The PDK used here is ASAP7 with modified .lib files: the timing, capacitance and power values were changed, while the .lef, .gds and wire RC files are unchanged. All results below are for the modified .lib, and differ from what the original PDK gives.

[src/rtl/arb_mux_pkg.sv]
// rtl/arb_mux_pkg.sv - shared constants and lock state type for arb_mux
package arb_mux_pkg;

  localparam logic ZERO = 1'b0;
  localparam logic ONE  = 1'b1;

  typedef enum logic {
    ST_IDLE   = 1'b0,
    ST_LOCKED = 1'b1
  } lock_state_e;

endpackage

[src/rtl/rr_arbiter.sv]
// rtl/rr_arbiter.sv - round-robin arbiter with one-hot grant and stall-gated pointer
module rr_arbiter #(
  parameter int PORT = 4,
  parameter int IDX  = $clog2(PORT)
) (
  input  logic            clk,
  input  logic            reset,
  input  logic [PORT-1:0] req,
  input  logic            stall,
  output logic [PORT-1:0] granto
);

  localparam int SLOTS = 1 << IDX;

  logic [IDX-1:0]   ptr;
  logic [IDX-1:0]   grant_idx;
  logic [IDX-1:0]   idx;
  logic [SLOTS-1:0] req_pad;
  logic [SLOTS-1:0] grant_pad;
  logic             found;

  // Search wraps over the full power-of-two index space; padded slots never request.
  always_comb begin
    req_pad            = '0;
    req_pad[PORT-1:0]  = req;
    grant_pad          = '0;
    grant_idx          = '0;
    found              = 1'b0;
    idx                = '0;
    for (int i = 0; i < SLOTS; i++) begin
      idx = ptr + IDX'(i);
      if (!found && req_pad[idx]) begin
        found          = 1'b1;
        grant_idx      = idx;
        grant_pad[idx] = 1'b1;
      end
    end
  end

  assign granto = stall ? '0 : grant_pad[PORT-1:0];

  always_ff @(posedge clk) begin
    if (reset) begin
      ptr <= '0;
    end else if (!stall && found) begin
      ptr <= grant_idx + IDX'(1);
    end
  end

endmodule

[src/rtl/arb_mux.sv]
// rtl/arb_mux.sv - N:1 round-robin arbitrated mux with registered output and packet lock
module arb_mux
  import arb_mux_pkg::*;
#(
  parameter int PORT = 4,
  parameter int DATA = 32,
  parameter int LOCK = 0,
  parameter int IDX  = $clog2(PORT)
) (
  input  logic                 clk,
  input  logic                 reset,
  input  logic [PORT-1:0]      in_valid,
  output logic [PORT-1:0]      in_ready,
  input  logic [PORT-1:0]      in_last,
  input  logic [PORT*DATA-1:0] in_data,
  output logic                 out_valid,
  input  logic                 out_ready,
  output logic [DATA-1:0]      out_data,
  output logic [IDX-1:0]       out_port,
  output logic                 out_last
);

  lock_state_e     state;
  logic [IDX-1:0]  lock_port;
  logic [IDX-1:0]  grant_idx;
  logic [IDX-1:0]  xfer_idx;
  logic [PORT-1:0] granto;
  logic [PORT-1:0] lock_mask;
  logic [DATA-1:0] xfer_data;
  logic            xfer_last;
  logic            accept;
  logic            locked;
  logic            xfer;

  assign accept = !out_valid || out_ready;
  assign locked = (state == ST_LOCKED);

  rr_arbiter #(.PORT(PORT), .IDX(IDX)) u_arb (
    .clk    (clk),
    .reset  (reset),
    .req    (in_valid),
    .stall  (!accept || locked),
    .granto (granto)
  );

  always_comb begin
    grant_idx = '0;
    lock_mask = '0;
    for (int k = 0; k < PORT; k++) begin
      if (granto[k]) grant_idx = IDX'(k);
      lock_mask[k] = (lock_port == IDX'(k)) && accept;
    end
  end

  assign in_ready = reset ? '0 : (locked ? lock_mask : granto);
  assign xfer     = |(in_valid & in_ready);
  assign xfer_idx = locked ? lock_port : grant_idx;

  always_comb begin
    xfer_data = '0;
    xfer_last = 1'b0;
    for (int k = 0; k < PORT; k++) begin
      if (xfer_idx == IDX'(k)) begin
        xfer_data = in_data[k*DATA +: DATA];
        xfer_last = in_last[k];
      end
    end
  end

  // A new accept overrides the drain, so drain and refill share a cycle without a bubble.
  always_ff @(posedge clk) begin
    if (reset) begin
      out_valid <= ZERO;
      out_data  <= '0;
      out_port  <= '0;
      out_last  <= ZERO;
    end else if (xfer) begin
      out_valid <= ONE;
      out_data  <= xfer_data;
      out_port  <= xfer_idx;
      out_last  <= (LOCK != 0) ? xfer_last : ZERO;
    end else if (out_ready) begin
      out_valid <= ZERO;
    end
  end

  always_ff @(posedge clk) begin
    if (reset) begin
      state     <= ST_IDLE;
      lock_port <= '0;
    end else if ((LOCK != 0) && xfer) begin
      case (state)
        ST_IDLE: begin
          if (!xfer_last) begin
            state     <= ST_LOCKED;
            lock_port <= grant_idx;
          end
        end
        ST_LOCKED: begin
          if (xfer_last) state <= ST_IDLE;
        end
        default: state <= ST_IDLE;
      endcase
    end
  end

endmodule

[config.mk]
export PLATFORM = asap7
export DESIGN_NAME = arb_mux
export DESIGN_NICKNAME = d
export VERILOG_FILES = /design/src/rtl/arb_mux_pkg.sv /design/src/rtl/rr_arbiter.sv /design/src/rtl/arb_mux.sv
export SDC_FILE = /design/constraint.sdc
export NUM_CORES = 1
export LEC_CHECK = 0
export BUFFER_PORTS_ARGS = -buffer_cell BUFx4_ASAP7_75t_R
export CORE_UTILIZATION = 44
export CORNER = WC
export CTS_BUF_LIST = BUFx4_ASAP7_75t_R BUFx8_ASAP7_75t_R BUFx16f_ASAP7_75t_R
export CTS_CLUSTER_DIAMETER = 30
export DETAILED_ROUTE_END_ITERATION = 12
export PLACE_DENSITY = 0.77
export SLEW_MARGIN = 20
export SYNTH_ARGS = -nofsm -noshare
export SYNTH_HDL_FRONTEND = slang
export SYNTH_SLANG_ARGS = --single-unit
export WC_NLDM_LIB_FILES = /design/modified/asap7sc7p5t_AO_RVT_SS_nldm_211120.lib /design/modified/asap7sc7p5t_INVBUF_RVT_SS_nldm_220122.lib /design/modified/asap7sc7p5t_OA_RVT_SS_nldm_211120.lib /design/modified/asap7sc7p5t_SIMPLE_RVT_SS_nldm_211120.lib /design/modified/asap7sc7p5t_SEQ_RVT_SS_nldm_220123.lib
[constraint.sdc]
# times in ps, capacitances in fF
create_clock -name clk -period 595 [get_ports clk]
set_input_delay 178.5 -clock clk [delete_from_list [all_inputs] [get_ports clk]]
set_output_delay 178.5 -clock clk [all_outputs]
set_load 1 [all_outputs]
[asap7_excerpts/config.mk]
# Excerpt of asap7/config.mk
# A value set with ?= is a default, which the design's own settings replace.
export DONT_USE_CELLS          = *x1p*_ASAP7* *xp*_ASAP7*
export DONT_USE_CELLS          += SDF* ICG*
export MIN_ROUTING_LAYER       ?= M2
export MIN_CLK_ROUTING_LAYER   ?= M4
export MAX_ROUTING_LAYER       ?= M7
[asap7_excerpts/tech.lef]
# Excerpt of asap7/lef/asap7_tech_1x_201209.lef
LAYER M2
  TYPE ROUTING ;
  DIRECTION HORIZONTAL ;
  WIDTH 0.018 ;
  PITCH 0.045 0.036 ;
END M2
LAYER M3
  TYPE ROUTING ;
  DIRECTION VERTICAL ;
  PITCH 0.036 ;
  WIDTH 0.018 ;
END M3
LAYER M4
  TYPE ROUTING ;
  DIRECTION HORIZONTAL ;
  PITCH 0.048 ;
  WIDTH 0.024 ;
END M4
LAYER M5
  TYPE ROUTING ;
  DIRECTION VERTICAL ;
  PITCH 0.048 ;
  WIDTH 0.024 ;
END M5
LAYER M6
  TYPE ROUTING ;
  DIRECTION HORIZONTAL ;
  PITCH 0.064 ;
  WIDTH 0.032 ;
END M6
LAYER M7
  TYPE ROUTING ;
  DIRECTION VERTICAL ;
  PITCH 0.064 ;
  WIDTH 0.032 ;
  TYPE ROUTING ;
  DIRECTION VERTICAL ;
END M7
# Excerpt of asap7/lef/asap7sc7p5t_28_R_1x_220121a.lef
SITE asap7sc7p5t
  CLASS CORE ;
  SIZE 0.054 BY 0.270 ;
END asap7sc7p5t
[asap7_excerpts/setRC.tcl]
# Excerpt of asap7/setRC.tcl
# Resistance in kohm and capacitance in fF, per um of wire. Final timing uses extracted values instead.
set_layer_rc -layer M2 -resistance 4.62311E-02 -capacitance 1.84542E-01
set_layer_rc -layer M3 -resistance 3.63251E-02 -capacitance 1.53955E-01
set_layer_rc -layer M4 -resistance 2.03083E-02 -capacitance 1.89434E-01
set_layer_rc -layer M5 -resistance 1.93005E-02 -capacitance 1.71593E-01
set_layer_rc -layer M6 -resistance 1.18619E-02 -capacitance 1.76146E-01
set_layer_rc -layer M7 -resistance 1.25311E-02 -capacitance 1.47030E-01
set_wire_rc -signal -resistance 3.23151E-02 -capacitance 1.73323E-01
set_wire_rc -clock -resistance 5.13971E-02 -capacitance 1.44549E-01
[asap7_excerpts/modified/cells.lib]
/* modified .lib (not the original values) */
/* An excerpt, not the whole library; the values are the modified ones that the flow read. It holds,
   for a selection of cell families, the type with the most instances after synthesis of run 1. Some
   cells of the worst setup path after layout of run 1 are included. Delay tables are given for some
   arcs of that path, cut to the rows and columns near its slews and loads. The other tables are
   samples, cut to their first index points. Units and nominal conditions, the same in each file,
   are given once. Everything else is left out. */
/* /design/modified/asap7sc7p5t_AO_RVT_SS_nldm_211120.lib (modified) */
library (asap7sc7p5t_AO_RVT_SS_nldm_211120) {
  delay_model : table_lookup;
  capacitive_load_unit (1,ff);
  leakage_power_unit : "1pW";
  time_unit : "1ps";
  voltage_unit : "1V";
  nom_voltage : 0.63;
  lu_table_template (delay_template_7x7_x1) {
    variable_1 : input_net_transition;
    variable_2 : total_output_net_capacitance;
  }
  power_lut_template (power_template_7x7_x1) {
    variable_1 : input_transition_time;
    variable_2 : total_output_net_capacitance;
  }
  cell (AO32x1_ASAP7_75t_R) {
    area : 0.11664;
    leakage_power () {
      value : 3221.35;
    }
    pin (Y) {
      direction : output;
      function : "(A1 * A2 * A3) + (B1 * B2)";
      max_capacitance : 46.08;
      internal_power () {
        related_pin : "B2";
        when : "(!A1 * !A2 * !A3 * B1)";
        rise_power (power_template_7x7_x1) {
          index_1 ("5, 10");
          index_2 ("0.72, 1.44, 2.88");
          values ( \
            "0.0847404, 0.0873551, 0.0899453", \
            "0.083296, 0.0860196, 0.0886312" \
          );
        }
      }
    }
    pin (A1) {
      direction : input;
      capacitance : 0.518346;
      rise_capacitance : 0.515158;
      fall_capacitance : 0.518346;
    }
    pin (A2) {
      direction : input;
      capacitance : 0.424968;
      rise_capacitance : 0.424968;
      fall_capacitance : 0.421991;
    }
    pin (A3) {
      direction : input;
      capacitance : 0.478581;
      rise_capacitance : 0.478581;
      fall_capacitance : 0.474341;
    }
    pin (B1) {
      direction : input;
      capacitance : 0.461085;
      rise_capacitance : 0.461085;
      fall_capacitance : 0.460824;
    }
    pin (B2) {
      direction : input;
      capacitance : 0.414134;
      rise_capacitance : 0.414134;
      fall_capacitance : 0.409483;
    }
  }
  cell (AOI21x1_ASAP7_75t_R) {
    area : 0.11664;
    pin (Y) {
      direction : output;
      function : "(!A1 * !B) + (!A2 * !B)";
      max_capacitance : 23.04;
      timing () {
        related_pin : "A2";
        timing_sense : negative_unate;
        timing_type : combinational;
        cell_fall (delay_template_7x7_x1) {
          index_1 ("80, 160");
          index_2 ("0.72, 1.44");
          values ( \
            "17.0946, 20.5993", \
            "22.5084, 27.2688" \
          );
        }
      }
    }
    pin (A1) {
      direction : input;
      capacitance : 1.14269;
      rise_capacitance : 1.1331;
      fall_capacitance : 1.14269;
    }
    pin (A2) {
      direction : input;
      capacitance : 0.982741;
      rise_capacitance : 0.982741;
      fall_capacitance : 0.980244;
    }
    pin (B) {
      direction : input;
      capacitance : 1.18365;
      rise_capacitance : 1.18365;
      fall_capacitance : 1.18131;
    }
  }
}
/* /design/modified/asap7sc7p5t_INVBUF_RVT_SS_nldm_220122.lib (modified) */
library (asap7sc7p5t_INVBUF_RVT_SS_nldm_211120) {
  lu_table_template (delay_template_7x7_x1) {
    variable_1 : input_net_transition;
    variable_2 : total_output_net_capacitance;
  }
  cell (BUFx2_ASAP7_75t_R) {
    area : 0.0729;
    leakage_power () {
      value : 1867.04;
    }
    pin (Y) {
      direction : output;
      function : "A";
      max_capacitance : 92.16;
    }
    pin (A) {
      direction : input;
      capacitance : 0.663515;
      rise_capacitance : 0.663515;
      fall_capacitance : 0.663351;
    }
  }
  cell (BUFx4_ASAP7_75t_R) {
    area : 0.10206;
    pin (Y) {
      direction : output;
      function : "A";
      max_capacitance : 184.32;
      timing () {
        related_pin : "A";
        timing_sense : positive_unate;
        timing_type : combinational;
        cell_fall (delay_template_7x7_x1) {
          index_1 ("10, 20, 40");
          index_2 ("2.88, 5.76");
          values ( \
            "39.2818, 44.554", \
            "42.6061, 47.8879", \
            "49.6994, 54.9253" \
          );
        }
      }
    }
    pin (A) {
      direction : input;
      capacitance : 0.669914;
      rise_capacitance : 0.669914;
      fall_capacitance : 0.668932;
    }
  }
  cell (INVx1_ASAP7_75t_R) {
    area : 0.04374;
    leakage_power () {
      value : 1089.02;
    }
    pin (Y) {
      direction : output;
      function : "!A";
      max_capacitance : 46.08;
      timing () {
        related_pin : "A";
        timing_sense : negative_unate;
        timing_type : combinational;
        cell_rise (delay_template_7x7_x1) {
          index_1 ("5, 10");
          index_2 ("0.72, 1.44, 2.88");
          values ( \
            "6.7565, 9.94384, 16.2375", \
            "7.95974, 11.1691, 17.4699" \
          );
        }
      }
    }
    pin (A) {
      direction : input;
      capacitance : 0.671369;
      rise_capacitance : 0.671369;
      fall_capacitance : 0.67061;
    }
  }
}
/* /design/modified/asap7sc7p5t_OA_RVT_SS_nldm_211120.lib (modified) */
library (asap7sc7p5t_OA_RVT_SS_nldm_211120) {
  lu_table_template (delay_template_7x7_x1) {
    variable_1 : input_net_transition;
    variable_2 : total_output_net_capacitance;
  }
  power_lut_template (power_template_7x7_x1) {
    variable_1 : input_transition_time;
    variable_2 : total_output_net_capacitance;
  }
  cell (OA21x2_ASAP7_75t_R) {
    area : 0.10206;
    pin (Y) {
      direction : output;
      function : "(A1 * B) + (A2 * B)";
      max_capacitance : 92.16;
      timing () {
        related_pin : "A2";
        timing_sense : positive_unate;
        timing_type : combinational;
        cell_fall (delay_template_7x7_x1) {
          index_1 ("20, 40");
          index_2 ("1.44, 2.88");
          values ( \
            "34.6126, 39.1699", \
            "39.9463, 44.4807" \
          );
        }
      }
    }
    pin (A1) {
      direction : input;
      capacitance : 0.589956;
      rise_capacitance : 0.584581;
      fall_capacitance : 0.589956;
    }
    pin (A2) {
      direction : input;
      capacitance : 0.624363;
      rise_capacitance : 0.624363;
      fall_capacitance : 0.623467;
    }
    pin (B) {
      direction : input;
      capacitance : 0.611349;
      rise_capacitance : 0.611349;
      fall_capacitance : 0.604379;
    }
  }
  cell (OA31x2_ASAP7_75t_R) {
    area : 0.2187;
    leakage_power () {
      value : 4507.95;
    }
    pin (Y) {
      direction : output;
      function : "(A1 * B1) + (A2 * B1) + (A3 * B1)";
      max_capacitance : 92.16;
      internal_power () {
        related_pin : "B1";
        when : "(!A1 * !A2 * A3)";
        rise_power (power_template_7x7_x1) {
          index_1 ("5, 10");
          index_2 ("1.44, 2.88, 5.76");
          values ( \
            "0.104745, 0.108473, 0.112358", \
            "0.103813, 0.107259, 0.111351" \
          );
        }
      }
    }
    pin (A1) {
      direction : input;
      capacitance : 0.944322;
      rise_capacitance : 0.932879;
      fall_capacitance : 0.944322;
    }
    pin (A2) {
      direction : input;
      capacitance : 0.94922;
      rise_capacitance : 0.940429;
      fall_capacitance : 0.94922;
    }
    pin (A3) {
      direction : input;
      capacitance : 1.1547;
      rise_capacitance : 1.1547;
      fall_capacitance : 1.15109;
    }
    pin (B1) {
      direction : input;
      capacitance : 0.536082;
      rise_capacitance : 0.536082;
      fall_capacitance : 0.529526;
    }
  }
}
/* /design/modified/asap7sc7p5t_SIMPLE_RVT_SS_nldm_211120.lib (modified) */
library (asap7sc7p5t_SIMPLE_RVT_SS_nldm_211120) {
  lu_table_template (delay_template_7x7_x1) {
    variable_1 : input_net_transition;
    variable_2 : total_output_net_capacitance;
  }
  cell (AND2x2_ASAP7_75t_R) {
    area : 0.08748;
    leakage_power () {
      value : 2732.74;
    }
    pin (Y) {
      direction : output;
      function : "(A * B)";
      max_capacitance : 92.16;
      timing () {
        related_pin : "B";
        timing_sense : positive_unate;
        timing_type : combinational;
        cell_fall (delay_template_7x7_x1) {
          index_1 ("5, 10, 20");
          index_2 ("1.44, 2.88");
          values ( \
            "29.9039, 34.8524", \
            "31.6401, 36.5784", \
            "35.394, 40.3299" \
          );
        }
      }
    }
    pin (A) {
      direction : input;
      capacitance : 0.465396;
      rise_capacitance : 0.465396;
      fall_capacitance : 0.45464;
    }
    pin (B) {
      direction : input;
      capacitance : 0.510004;
      rise_capacitance : 0.509484;
      fall_capacitance : 0.510004;
    }
  }
  cell (NAND2x1_ASAP7_75t_R) {
    area : 0.08748;
    leakage_power () {
      value : 1325.87;
    }
    pin (Y) {
      direction : output;
      function : "(!A) + (!B)";
      max_capacitance : 46.08;
      timing () {
        related_pin : "A";
        timing_sense : negative_unate;
        timing_type : combinational;
        cell_rise (delay_template_7x7_x1) {
          index_1 ("5, 10, 20");
          index_2 ("0.72, 1.44");
          values ( \
            "13.1337, 17.2982", \
            "14.5763, 18.7766", \
            "17.6803, 21.8551" \
          );
        }
      }
    }
    pin (A) {
      direction : input;
      capacitance : 0.82316;
      rise_capacitance : 0.82316;
      fall_capacitance : 0.794254;
    }
    pin (B) {
      direction : input;
      capacitance : 0.822755;
      rise_capacitance : 0.822673;
      fall_capacitance : 0.822755;
    }
  }
  cell (NOR2x1_ASAP7_75t_R) {
    area : 0.08748;
    leakage_power () {
      value : 2691.53;
    }
    pin (Y) {
      direction : output;
      function : "(!A * !B)";
      max_capacitance : 46.08;
      timing () {
        related_pin : "A";
        timing_sense : negative_unate;
        timing_type : combinational;
        cell_rise (delay_template_7x7_x1) {
          index_1 ("5, 10, 20");
          index_2 ("0.72, 1.44");
          values ( \
            "9.4824, 12.6445", \
            "10.5922, 13.7778", \
            "12.5135, 15.7228" \
          );
        }
      }
    }
    pin (A) {
      direction : input;
      capacitance : 0.846185;
      rise_capacitance : 0.821783;
      fall_capacitance : 0.846185;
    }
    pin (B) {
      direction : input;
      capacitance : 0.860089;
      rise_capacitance : 0.860089;
      fall_capacitance : 0.858538;
    }
  }
  cell (OR2x6_ASAP7_75t_R) {
    area : 0.17496;
    leakage_power () {
      value : 8298.49;
    }
    pin (Y) {
      direction : output;
      function : "(A) + (B)";
      max_capacitance : 184.32;
      timing () {
        related_pin : "A";
        timing_sense : positive_unate;
        timing_type : combinational;
        cell_rise (delay_template_7x7_x1) {
          index_1 ("5, 10, 20");
          index_2 ("2.88, 5.76");
          values ( \
            "32.8706, 37.8276", \
            "34.8351, 39.9274", \
            "39.4528, 44.5217" \
          );
        }
      }
    }
    pin (A) {
      direction : input;
      capacitance : 0.920885;
      rise_capacitance : 0.920885;
      fall_capacitance : 0.920165;
    }
    pin (B) {
      direction : input;
      capacitance : 0.907007;
      rise_capacitance : 0.892246;
      fall_capacitance : 0.907007;
    }
  }
  cell (TIELOx1_ASAP7_75t_R) {
    area : 0.04374;
    leakage_power () {
      value : 2.66348;
    }
    pin (L) {
      direction : output;
      function : "0";
    }
  }
}
/* /design/modified/asap7sc7p5t_SEQ_RVT_SS_nldm_220123.lib (modified) */
library (asap7sc7p5t_SEQ_RVT_SS_nldm_220123) {
  lu_table_template (delay_template_7x7) {
    variable_1 : input_net_transition;
    variable_2 : total_output_net_capacitance;
  }
  power_lut_template (passive_power_template_7x1) {
    variable_1 : input_transition_time;
  }
  cell (DFFHQNx1_ASAP7_75t_R) {
    area : 0.2916;
    leakage_power () {
      value : 4501.98;
    }
    pin (QN) {
      direction : output;
      function : "IQN";
      max_capacitance : 46.08;
      timing () {
        related_pin : "CLK";
        timing_sense : non_unate;
        timing_type : rising_edge;
        cell_rise (delay_template_7x7) {
          index_1 ("5, 10");
          index_2 ("0.72, 1.44");
          values ( \
            "80.6054, 89.5456", \
            "82.7196, 91.6537" \
          );
        }
      }
    }
    pin (CLK) {
      direction : input;
      capacitance : 0.473436;
      rise_capacitance : 0.473361;
      fall_capacitance : 0.473436;
      internal_power () {
        when : "(!D * !QN)";
        fall_power (passive_power_template_7x1) {
          index_1 ("5, 10");
          values ( \
            "0.446789, 0.444707" \
          );
        }
      }
    }
    pin (D) {
      direction : input;
      capacitance : 0.55621;
      rise_capacitance : 0.55621;
      fall_capacitance : 0.549776;
    }
    ff (IQN,IQNN) {
      clocked_on : "CLK";
      next_state : "!D";
    }
  }
}
# results with the modified .lib
After elaboration in Yosys (flattened, before gate mapping)
Index checks and enable logic that the tools add are counted.
{ "op_classes": {"n_addsub": 4, "mul": 0, "div_mod_pow": 0, "n_lt_le_gt_ge": 8, "eq_ne": 3, "shift": 0, "n_mux": 39, "bitwise": 4, "n_reduce_logical": 16} }
{ "op_table": {"columns": ["cell", "n"], "rows": [
  ["32-bit two-way mux", 4],
  ["4-bit two-way mux", 6],
  ["1-bit two-way mux", 15],
  ["2-bit by 3-bit < comparator with 1-bit output (second input constant)", 4],
  ["2-bit two-way mux", 6],
  ["4-bit bitwise OR", 3],
  ["1-bit binary-select mux with 2-bit select", 4],
  ["1-bit demux with 2-bit select", 4],
  ["2-bit by 1-bit >= comparator with 1-bit output (second input constant)", 4],
  ["1-bit logical AND", 8],
  ["2-bit by 1-bit adder with 2-bit output (second input constant)", 2],
  ["2-bit adder (second input constant)", 2],
  ["4-bit AND", 1],
  ["2-bit equality test (second input constant)", 2],
  ["1-bit logical NOT", 4],
  ["4-bit OR reduction", 1],
  ["2-bit by 1-bit equality test with 1-bit output (second input constant)", 1],
  ["2-bit logical NOT", 1],
  ["2-bit nonzero test", 1],
  ["1-bit logical OR", 1]
]} }
{ "totals": {"ff_bits": 37, "latch_bits": 0, "ram_bits": 0, "mem_bits_ro": 0, "input_bits": 139, "output_inout_bits": 40, "word_cells": 78, "n_memories": 0} }

Longest topological paths before layout
Gate-level depths: netlist of run 1.
{ "depth": {"word_depth": 21, "depth_mapped": 8, "mapped_depth_nobuf": 5} }

Cells and area by module
A second synthesis of run 1 with hierarchy kept.
{ "hier_totals": {"cells_unflattened": 368, "area_unflattened_um2": 41.801} }
{ "modules_own_cells": {"columns": ["mod", "instances", "cells_per_inst", "area_per_inst_um2", "seq_area_each_um2"], "rows": [
  ["arb_mux", 1, 315, 36.275, 10.206],
  ["rr_arbiter", 1, 53, 5.526, 0.583]
]} }

Worst setup path before layout of run 1
No wires, ideal clock.
{ "synth_path": {"path_kind": "input -> output", "from": "input in_valid[0]", "to": "output in_ready[2]", "arrival_time_ps": 366.6, "required_ps": 416.5, "path_slack_ps": 49.9, "stages": 6, "cell_sequence": "BUFx6f > NOR3x1 > AO31x2 > OA21x2 > BUFx3 > AND2x2"} }
{ "synth_via": {"elab_chain_cells": 14} }
{ "synth_lines": {"columns": ["item", "line_no", "source"], "rows": [
  ["start, declared", "arb_mux.sv:12", "input logic [PORT-1:0] in_valid,"],
  ["1-bit binary-select mux with 2-bit select", "rr_arbiter.sv:32", "if (!found && req_pad[idx]) begin"],
  ["1-bit two-way mux (not written as such)", "rr_arbiter.sv:32", null],
  ["1-bit two-way mux", "rr_arbiter.sv:32", null],
  ["1-bit logical NOT", "rr_arbiter.sv:32", null],
  ["1-bit logical AND", "rr_arbiter.sv:32", null],
  ["1-bit two-way mux", "rr_arbiter.sv:32", null],
  ["1-bit logical NOT", "rr_arbiter.sv:32", null],
  ["1-bit logical AND", "rr_arbiter.sv:32", null],
  ["1-bit two-way mux", "rr_arbiter.sv:32", null],
  ["1-bit logical NOT", "rr_arbiter.sv:32", null],
  ["1-bit logical AND", "rr_arbiter.sv:32", null],
  ["4-bit two-way mux (*)", "rr_arbiter.sv:32", null],
  ["4-bit two-way mux (*)", "rr_arbiter.sv:40", "assign granto = stall ? '0 : grant_pad[PORT-1:0];"],
  ["4-bit two-way mux (*)", "arb_mux.sv:55", "assign in_ready = reset ? '0 : (locked ? lock_mask : granto);"],
  ["end, declared", "arb_mux.sv:13", "output logic [PORT-1:0] in_ready,"]
]} }
Mark *: on every way between the ends. The rest lies on a longest branch, timed or not. The select of a mux whose other input is x is not followed.

Worst setup path after layout of run 1
{ "layout_path": {"from": "input in_valid[2]", "to": "output in_ready[1]"} }
Same word-level chain as after synthesis.

Cells and area after synthesis of run 1, for the excerpt's cell types
{ "synth_cell_usage": {"columns": ["cell", "n", "area_um2"], "rows": [
  ["AO32x1", 48, 5.599],
  ["INVx1", 39, 1.706],
  ["DFFHQNx1", 37, 10.789],
  ["AOI21x1", 34, 3.966],
  ["OA31x2", 31, 6.780],
  ["AND2x2", 23, 2.012],
  ["OA21x2", 21, 2.143],
  ["BUFx2", 18, 1.312],
  ["NAND2x1", 2, 0.175],
  ["NOR2x1", 2, 0.175],
  ["OR2x6", 1, 0.175],
  ["TIELOx1", 1, 0.044],
  ["types not in the excerpt (20)", 80, 9.842],
  ["total", 337, 44.717]
]} }

Slew, load and delay along the final worst setup path of run 1
Loads are pin plus wire capacitance. Wire resistance can move a delay away from a plain table lookup.
{ "layout_launch": {"path_kind": "input -> output", "port_arrival_ps": 178.5} }
{ "layout_arcs": {"columns": ["cell", "pins", "edges", "wire_delay_in_ps", "in_slew_ps", "fanout", "output_load_fF", "arc_delay_ps", "out_arrival_ps"], "rows": [
  ["BUFx4", "A -> Y", "rise -> rise", 0.0, 0.1, 4, 2.87, 30.1, 208.7],
  ["BUFx2", "A -> Y", "rise -> rise", 0.1, 19.7, 20, 13.75, 66.3, 275.0],
  ["AOI21x1", "A2 -> Y", "rise -> fall", 0.7, 102.5, 2, 1.44, 22.4, 298.2],
  ["OA21x2", "A2 -> Y", "fall -> fall", 0.1, 24.9, 2, 1.56, 36.2, 334.5],
  ["AND2x2", "B -> Y", "fall -> fall", 0.2, 15.8, 1, 1.03, 32.4, 367.1],
  ["BUFx4", "A -> Y", "fall -> fall", 0.1, 14.0, 1, 1.13, 37.4, 404.6]
]} }
{ "layout_capture": {"arrival_time_ps": 404.7, "required_ps": 416.5, "path_slack_ps": 11.8} }

# results with the modified .lib
==> results.py, run 1 <==
metrics = {
    "final_layout": {
        "layout.nets": 633,
        "final_common_cell": "BUFx4",
        "num_antenna_cells": 0,
        "area_delta_synth_final_pct": 40.2,
        "fill_cells": 553,
        "finalNonFillerCells": 569,
        "drive_gt1_share_pct": 63.8,
        "final_cell_mix": "BUFx4 (181), AO32x1 (48), INVx1 (39)",
        "final-seq-area_um2": 10.8,
        "fin_util_pct": 62.5,
        "final_area_um2": 62.7,
        "multi_input_area_um2": 27.9,
    },
    "drt": {
        "drtPass1Iterations": 4,
        "drt_iter0_markers": 77,
        "vias_per_cell": 7.26,
        "antenna_left": 0,
        "drcViolationCount": 0,
        "routedWlPerCell_um": 2.09,
        "drt_wl_total_um": 1190,
        "vias": 4129,
    },
    "sta": {
        "slew_violations": 0,
        "tightest_slew_ps": 222,
        "totalNegativeSetupSlack_ps": 0,
        "fin_crit_sh_pct": 98.0,
        "rsz0062_at_grt": "no",
        "clock_skew_ps": 4.12,
        "relSlewSlack_pct": 30.5,
        "fin_crit_ps": 583,
        "timing.fmax_ghz": 1.71,
        "hold_viol": 0,
        "setup_viol": 0,
        "hold_slack_ps": 92.1,
    },
    "logic_synthesis": {
        "postSynthNetCount": 476,
        "seq_area_frac_synth_pct": 24.1,
        "ys_warn_count": 1,
        "ys_ff_latch": 37,
        "syn_area_per_cell_um2": 0.133,
        "syn_inst": 337,
        "netlist_area_um2": 44.7,
        "synth_cell_types": 32,
    },
    "floorplan": {
        "dieHeight_um": 12.1,
        "rows": 37,
        "die_w_um": 12.1,
        "core_um2": 100,
        "start_util_pct": 44.6,
        "die-area_um2": 146,
        "ioPinCount": 179,
    },
    "placement": {
        "hpwl_um": 925,
        "place_area_um2": 61.5,
        "finalWeightedCongestion": 0.533,
        "place_inst": 558,
        "port_buffers": 173,
    },
    "cts": {
        "cts_root_buf": "BUFx4",
        "ctsHoldBuffers": 0,
        "cts_buffer_depth": 2,
        "cts_tree": "built",
        "worstSkewPairLatency_ps": 77,
        "clk_pin_slew_ps": 32,
        "cts_inserted_buffers": 5,
        "cts.sinks": 37,
        "htree_levels": 2,
    },
    "grt": {
        "grt_max_degree": 85,
        "gr-usage-all-layers_pct": 9.66,
        "grt_pass1_vias": 3897,
        "grt_pass1_wl_um": 1860,
        "overflow": 0,
    },
    "hold_path": {
        "hp-class": "flop to flop",
        "min_from": "out_port[1]",
        "hold_end": "out_port[1]",
        "whs_path_depth": 1,
    },
    "critical_path": {
        "start_kind": "input pin",
        "crit_required_ps": 417,
        "critPathArrivalTime_ps": 405,
        "cp-end-kind": "output pin",
        "r2r-start": "u_arb.ptr[0]",
        "crit_fanout": 20,
        "r2r_cells": 6,
        "r2r_slack_ps": 148,
        "crit_type": "input pin to output pin",
        "r2r_end": "out_data[18]",
    },
    "job": {
        "cap_violations": 0,
    },
    "power": {
        "p_leak_nw": 1100,
        "power.density_mw_per_mm2": 2830,
        "ir_worst_vdd_mv": 1.21,
    },
    "status": {
        "status": "finished, final reports clean",
    },
}
-- logic make-up (layout without fill, tap and decap cells) --
group	Yosys count	after routing	share of synthesized area, %
flip-flops	37	37	24.1
AO/OA/AOI/OAI	182	182	54.4
other	1	1	0.0978
AND/OR/NAND/NOR	36	36	7.92
buffers and inverters	81	239	13.5
-- routing by layer --
layer / vias to the layer above / GRT usage (%) / wire (um)
M7: - / 0 / 0
M6: 0 / 0 / 0
M5: 0 / 4.56 / 93
M4: 105 / 3.46 / 119
M3: 303 / 18.6 / 554
M2: 2124 / 20.9 / 424
M1: 1597 / - / -
-- cells in the mapped netlist --
library cell	instances	area, um2
AOI221x1	1	0.204
AO32x1	48	5.60
NAND2x2	1	0.146
AND2x4	2	0.292
NOR2x2	1	0.146
AOI211x1	2	0.350
AND2x2	23	2.01
AO221x1	2	0.292
BUFx12f	4	1.05
BUFx6f	4	0.583
NAND2x1	2	0.175
OR2x6	1	0.175
OAI21x1	1	0.117
OA31x2	31	6.78
AOI21x1	34	3.97
OA21x2	21	2.14
AOI22x1	1	0.146
OR2x2	1	0.0875
OA222x2	1	0.175
AO31x2	1	0.233
BUFx4f	1	0.117
INVx1	39	1.71
NOR3x1	1	0.160
TIELOx1	1	0.0437
AO21x1	8	0.700
AND3x1	2	0.175
BUFx3	13	1.14
BUFx2	18	1.31
OA211x2	31	3.62
DFFHQNx1	37	10.8
NOR2x1	2	0.175
INVx2	2	0.117
-- through the flow --
stage	power, mW	setup slack, ps
floorplan	0.122	49.9
global placement	0.145	15.2
detailed placement	0.146	12.8
CTS	0.177	6.81
global route	0.184	4.88
finish	0.177	11.8
-- sequential cells by signal, indices dropped and copies added, names as in the netlist --
signal,count
out_data,32
out_port,2
out_valid,1
u_arb.ptr,2
-- power by group --
group          leakage (nW)  total, mW  internal (mW)  switching [mW]
clock                  13.1     0.0328         0.0134          0.0194
combinational           938     0.0751         0.0385          0.0356
sequential              150     0.0692         0.0645         0.00460
total                  1100      0.177          0.116          0.0597
-- critical path, stage by stage --
cell and delay, ps:
BUFx4 30, BUFx2 66, AOI21x1 22, OA21x2 36, AND2x2 32, BUFx4 37
-- timing repair --
| item | in CTS | in global routing |
|---|---|---|
| gates resized for setup | 2 | 0 |
| setup endpoints to repair | 1 | 1 |
| setup buffers | 0 | 3 |
-- worst max-delay path by stage --
stage	end	from
after floorplan	in_ready[2]	in_valid[0]
after global placement	in_ready[1]	in_valid[2]
after detailed placement	in_ready[1]	in_valid[2]
after CTS	in_ready[2]	u_arb.ptr[1]
after global routing	in_ready[1]	in_valid[2]
final	in_ready[1]	in_valid[2]
-- area by class of cell --
| class | count | area share [%] |
|---|---|---|
| inverters | 41 | 2.91 |
| clock buffers | 8 | 1.30 |
| repair buffers | 190 | 30.6 |
| multi-input cells | 218 | 44.5 |
| tie cells | 1 | 0.0698 |
| well taps | 74 | 3.44 |
| flip-flops and latches | 37 | 17.3 |
(Power assumes the default switching activity.)
==> run 2: changes to the inputs <==
==> constraint.sdc (replaced) <==
# times in ps, capacitances in fF
create_clock -name clk -period 595 [get_ports clk]
set_input_delay 178.5 -clock clk [delete_from_list [all_inputs] [get_ports clk]]
set_output_delay 178.5 -clock clk [all_outputs]
set_load 0.5 [all_outputs]
# results with the modified .lib
==> results.py, run 2 (same netlist as run 1, synthesis figures left out) <==
metrics = {
    "final_layout": {
        "final_common_cell": "BUFx4",
        "final_area_um2": 63.0,
        "multi_input_area_um2": 27.9,
        "final-seq-area_um2": 10.8,
        "regMostFlops": "out_data",
        "area_delta_synth_final_pct": 41.0,
        "largest_register_ffs": 32,
        "final_cell_mix": "BUFx4 (178), AO32x1 (48), INVx1 (39)",
        "num_antenna_cells": 0,
        "drive_gt1_share_pct": 63.7,
        "layout.nets": 631,
        "fill_cells": 542,
        "reg_top3": "out_data x32, out_port x2, u_arb.ptr x2",
    },
    "drt": {
        "drcViolationCount": 0,
        "drt_wl_total_um": 1170,
        "vias": 4029,
        "drt_iter0_markers": 68,
        "drtPass1Iterations": 3,
        "antenna_left": 0,
        "vias_per_cell": 7.11,
        "routedWlPerCell_um": 2.07,
    },
    "cts": {
        "cts_tree": "built",
        "cts.sinks": 37,
        "cts_root_buf": "BUFx4",
        "htree_levels": 2,
        "clk_pin_slew_ps": 34,
        "worstSkewPairLatency_ps": 78,
        "cts_inserted_buffers": 5,
        "ctsHoldBuffers": 0,
        "cts_buffer_depth": 2,
    },
    "power": {
        "power_uw": 179,
        "ir_worst_vdd_mv": 1.06,
        "power.density_mw_per_mm2": 2830,
        "p_leak_nw": 1110,
    },
    "floorplan": {
        "ioPinCount": 179,
        "rows": 37,
        "core_um2": 100,
        "dieHeight_um": 12.1,
        "die-area_um2": 146,
        "start_util_pct": 44.6,
        "die_w_um": 12.1,
    },
    "critical_path": {
        "crit_type": "flop to output pin",
        "cp-end-kind": "output pin",
        "crit_fanout": 16,
        "start_kind": "flop",
        "critPathArrivalTime_ps": 405,
        "crit_required_ps": 417,
    },
    "grt": {
        "grt_pass1_vias": 3961,
        "overflow": 0,
        "gr-usage-all-layers_pct": 9.63,
        "grt_max_degree": 85,
        "grt_pass1_wl_um": 1870,
    },
    "job": {
        "cap_violations": 0,
    },
    "sta": {
        "rsz0062_at_grt": "no",
        "fin_crit_ps": 583,
        "fin_crit_sh_pct": 98.1,
        "slew_violations": 0,
        "hold_viol": 0,
        "relSlewSlack_pct": 32.7,
        "totalNegativeSetupSlack_ps": 0,
        "timing.fmax_ghz": 1.71,
        "clock_skew_ps": 5.52,
        "tightest_slew_ps": 215,
        "setup_viol": 0,
    },
    "placement": {
        "hpwl_um": 926,
        "finalWeightedCongestion": 0.533,
        "port_buffers": 173,
        "place_area_um2": 61.9,
    },
    "hold_path": {
        "hp-class": "flop to flop",
    },
    "status": {
        "status": "finished, final reports clean",
    },
}
-- run 2: cell count changes in the layout (fill, tap and decap cells not counted), sizes merged --
cell,before,now
BUF,198,195
INV,41,42
-- run 2: critical path: stages, from the launching register on --
cell	delay [ps]
DFFHQNx2	153
AND2x4	66
OA21x2	38
AND2x2	32
BUFx4	36
-- run 2: stage by stage --
stage          hold slack (ps)  std cells  setup WS, ps  utilization, %
3_5_place_dp              92.5        558          13.1            61.7
5_1_grt                   98.5        567          3.16            62.8
6_report                  93.4        567          11.5            62.8
4_1_cts                   93.5        566          3.02            62.7
3_3_place_gp              90.5        558          16.2            61.7
2_1_floorplan             87.1        337          51.9               -
-- run 2: where the power goes --
group | switching [mW] | internal [mW] | total, mW
combinational | 0.0342 | 0.0389 | 0.0740
clock | 0.0202 | 0.0150 | 0.0352
sequential | 0.00470 | 0.0644 | 0.0693
-- run 2: what timing repair did --
action,CTS,global route
endpoints found under the setup margin,1,1
setup buffers,0,1
cloned,0,0
resized for setup,1,1
-- run 2: area by class of cell --
cell class,instances,area share (%)
inverter,41,2.89
sequential,37,17.2
timing repair buffer,188,30.8
tie,1,0.0694
clock buffer,7,1.36
clock inverter,1,0.0925
multi-input combinational,218,44.2
tap,74,3.42
-- run 2: per-layer routing --
metal | routed length, um | GRT usage (%) | vias to the layer above
M7 | 0 | 0 | -
M6 | 0 | 0 | 0
M5 | 96 | 4.67 | 0
M4 | 118 | 3.24 | 102
M3 | 533 | 18.6 | 286
M2 | 424 | 20.7 | 2048
M1 | - | - | 1593
-- run 2: worst paths after layout --
kind	end	from	cells past startpoint	slack (ps)
max reg2reg	out_data[18]	u_arb.ptr[1]	7	147
min	out_port[1]	out_port[1]	1	93
max	in_ready[2]	u_arb.ptr[0]	4	12
min reg2reg	out_port[1]	out_port[1]	1	93
==> run 3: changes to the inputs <==
- PLACE_DENSITY: 0.77 -> 0.78
- SYNTH_HIERARCHICAL: default -> 1
- SYNTH_MINIMUM_KEEP_SIZE: default -> 0
# results with the modified .lib
==> results.py, run 3 <==
metrics = {
    "status": {
        "status": "finished, violations left",
        "failed_checks": "negative setup slack",
    },
    "drt": {
        "drt_iter0_markers": 95,
        "drt_wl_total_um": 1270,
        "drtPass1Iterations": 3,
        "vias_per_cell": 6.72,
        "vias": 4179,
        "antenna_left": 0,
        "drcViolationCount": 0,
        "routedWlPerCell_um": 2.04,
    },
    "sta": {
        "relSlewSlack_pct": 58.0,
        "rsz0062_at_grt": "yes",
        "slew_violations": 0,
        "fin_ws_ps": -2.54,
        "clock_skew_ps": 5.62,
        "timing.fmax_ghz": 1.67,
        "fin_crit_sh_pct": 100,
        "hold_slack_ps": 120,
        "hold_viol": 0,
        "fin_crit_ps": 598,
        "tightest_slew_ps": 134,
        "setup_viol": 1,
    },
    "floorplan": {
        "start_util_pct": 45.5,
        "die_w_um": 11.7,
        "rows": 35,
        "die-area_um2": 138,
        "core_um2": 91.9,
        "dieHeight_um": 11.7,
        "ioPinCount": 179,
    },
    "logic_synthesis": {
        "synth_cell_types": 31,
        "synthTopCellsByArea": "DFFHQNx1 (26%), AO21x1 (15%), OA21x2 (12%)",
        "synth_ff_type": "DFFHQNx1",
        "ys_warn_count": 33,
        "syn_inst": 368,
        "yosys.area.top_type": "DFFHQNx1",
        "synth-async-reset-ratio_pct": 0,
        "yosys-top-cells-count": "AO21x1 (70), OA21x2 (48), INVx1 (47), DFFHQNx1 (37), AND3x1 (35)",
        "yosysMostFrequentCell": "AO21x1",
        "netlist_area_um2": 41.8,
        "ys_ff_latch": 37,
        "syn_area_per_cell_um2": 0.114,
        "synthDominantCellAreaShare_pct": 25.8,
        "seq_area_frac_synth_pct": 25.8,
        "postSynthNetCount": 507,
    },
    "grt": {
        "grt_pass1_wl_um": 1980,
        "gr-usage-all-layers_pct": 10.9,
        "grt_max_degree": 33,
        "grt_pass1_vias": 4157,
        "overflow": 0,
    },
    "critical_path": {
        "crit_fanout": 5,
        "r2r_end": "out_data[21]",
        "critPathArrivalTime_ps": 419,
        "start_kind": "flop",
        "r2r-start": "u_arb/ptr[0]",
        "crit_type": "flop to output pin",
        "r2r_cells": 10,
        "r2r_slack_ps": 46,
        "crit_required_ps": 417,
        "cp-end-kind": "output pin",
    },
    "cts": {
        "ctsHoldBuffers": 0,
        "cts_buffer_depth": 2,
        "clk_pin_slew_ps": 36,
        "cts_tree": "built",
        "cts_root_buf": "BUFx4",
        "htree_levels": 2,
        "cts_inserted_buffers": 5,
        "worstSkewPairLatency_ps": 80,
        "cts.sinks": 37,
    },
    "final_layout": {
        "area_delta_synth_final_pct": 50.0,
        "final_common_cell": "BUFx4",
        "fill_cells": 533,
        "final_cell_mix": "BUFx4 (175), AO21x1 (70), OA21x2 (48)",
        "final-seq-area_um2": 10.8,
        "multi_input_area_um2": 25.9,
        "layout.nets": 690,
        "largest_register_ffs": 32,
        "finalNonFillerCells": 622,
        "drive_gt1_share_pct": 60.5,
        "num_antenna_cells": 0,
        "reg_top3": "out_data x32, out_port x2, u_arb/ptr x2",
        "regMostFlops": "out_data",
    },
    "hold_path": {
        "hold_end": "out_data[9]",
        "min_from": "out_data[9]",
        "whs_path_depth": 3,
        "hp-class": "flop to flop",
    },
    "placement": {
        "finalWeightedCongestion": 0.551,
        "hpwl_um": 972,
        "place_inst": 607,
        "port_buffers": 173,
    },
    "power": {
        "p_leak_nw": 1170,
        "power.density_mw_per_mm2": 4230,
        "ir_worst_vdd_mv": 1.50,
    },
    "job": {
        "cap_violations": 0,
    },
}
## run 3: cell count changes after synthesis, sizes merged, moves of 27 or more
cell | before | now
AO21 | 8 | 70
AO32 | 48 | 1
AND3 | 2 | 35
AOI21 | 34 | 1
OA22 | 0 | 32
OA31 | 31 | 0
OA21 | 21 | 48
## run 3: stage by stage
| step | total power, mW | util, % | area (um2) | setup TNS (ps) | setup slack, ps |
|---|---|---|---|---|---|
| floorplan | 0.188 | - | 41.8 | 0 | 17.7 |
| global placement | 0.228 | 66.4 | 61.0 | -0.641 | -0.641 |
| detailed placement | 0.229 | 66.4 | 61.0 | -31.4 | -4.80 |
| CTS | 0.265 | 68.0 | 62.4 | -0.636 | -0.636 |
| global route | 0.275 | 68.3 | 62.7 | -24.7 | -10.2 |
| finish | 0.265 | 68.3 | 62.7 | -2.54 | -2.54 |
## run 3: logic make-up after synthesis
family                   Yosys count  synth area share, %
AO/OA/AOI/OAI                    178                 46.1
buffers and inverters             81                 12.6
AND/OR/NAND/NOR                   70                 15.1
flip-flops                        37                 25.8
adder cells (fa/ha/maj)            1                0.314
other                              1                0.105
## run 3: final cells by class
type / count / share of cell area, %
Tie cell: 1 / 0.0698
Sequential cell: 37 / 17.2
Clock buffer: 6 / 1.09
Timing Repair Buffer: 210 / 33.5
Inverter: 47 / 3.30
Tap cell: 70 / 3.26
Clock inverter: 2 / 0.256
Multi-Input combinational cell: 249 / 41.3
## run 3: how the worst max path moves through the flow
stage | from | to | slack [ps] | cells past startpoint
finish | u_arb/ptr[0] | in_ready[2] | -3 | 6
global route | u_arb/ptr[0] | in_ready[2] | -10 | 6
CTS | u_arb/ptr[1] | in_ready[1] | -0.6 | 6
detailed placement | in_valid[0] | in_ready[2] | -5 | 7
global placement | in_valid[0] | in_ready[2] | -0.6 | 7
floorplan | in_valid[2] | in_ready[1] | 18 | 7
## run 3: metal layers
metal / wire (um) / up-vias / track usage [%]
M4: 202 / 80 / 5.12
M6: 0 / 0 / 0
M7: 0 / - / 0
M3: 543 / 313 / 20.7
M2: 439 / 2122 / 24.2
M5: 84 / 0 / 3.66
M1: - / 1664 / -
## run 3: worst max-delay path: stages (launching register included)
cell and delay, ps:
DFFHQNx2 138, BUFx3 43, AO21x1 21, OA211x2 49, AND2x4 34, AND2x4 31
BUFx6f 23
## run 3: timing repair
item / CTS / global route
setup buffers: 5 / 2
pin swaps: 3 / 1
setup endpoints to repair: 3 / 4
resized for setup: 7 / 5
## run 3: power by group
part	total, mW	switching, mW	leakage (nW)	internal [mW]
logic	0.145	0.0680	1010	0.0764
registers	0.0848	0.00620	149	0.0784
clock network	0.0351	0.0224	15.2	0.0126
total	0.265	0.0966	1170	0.167
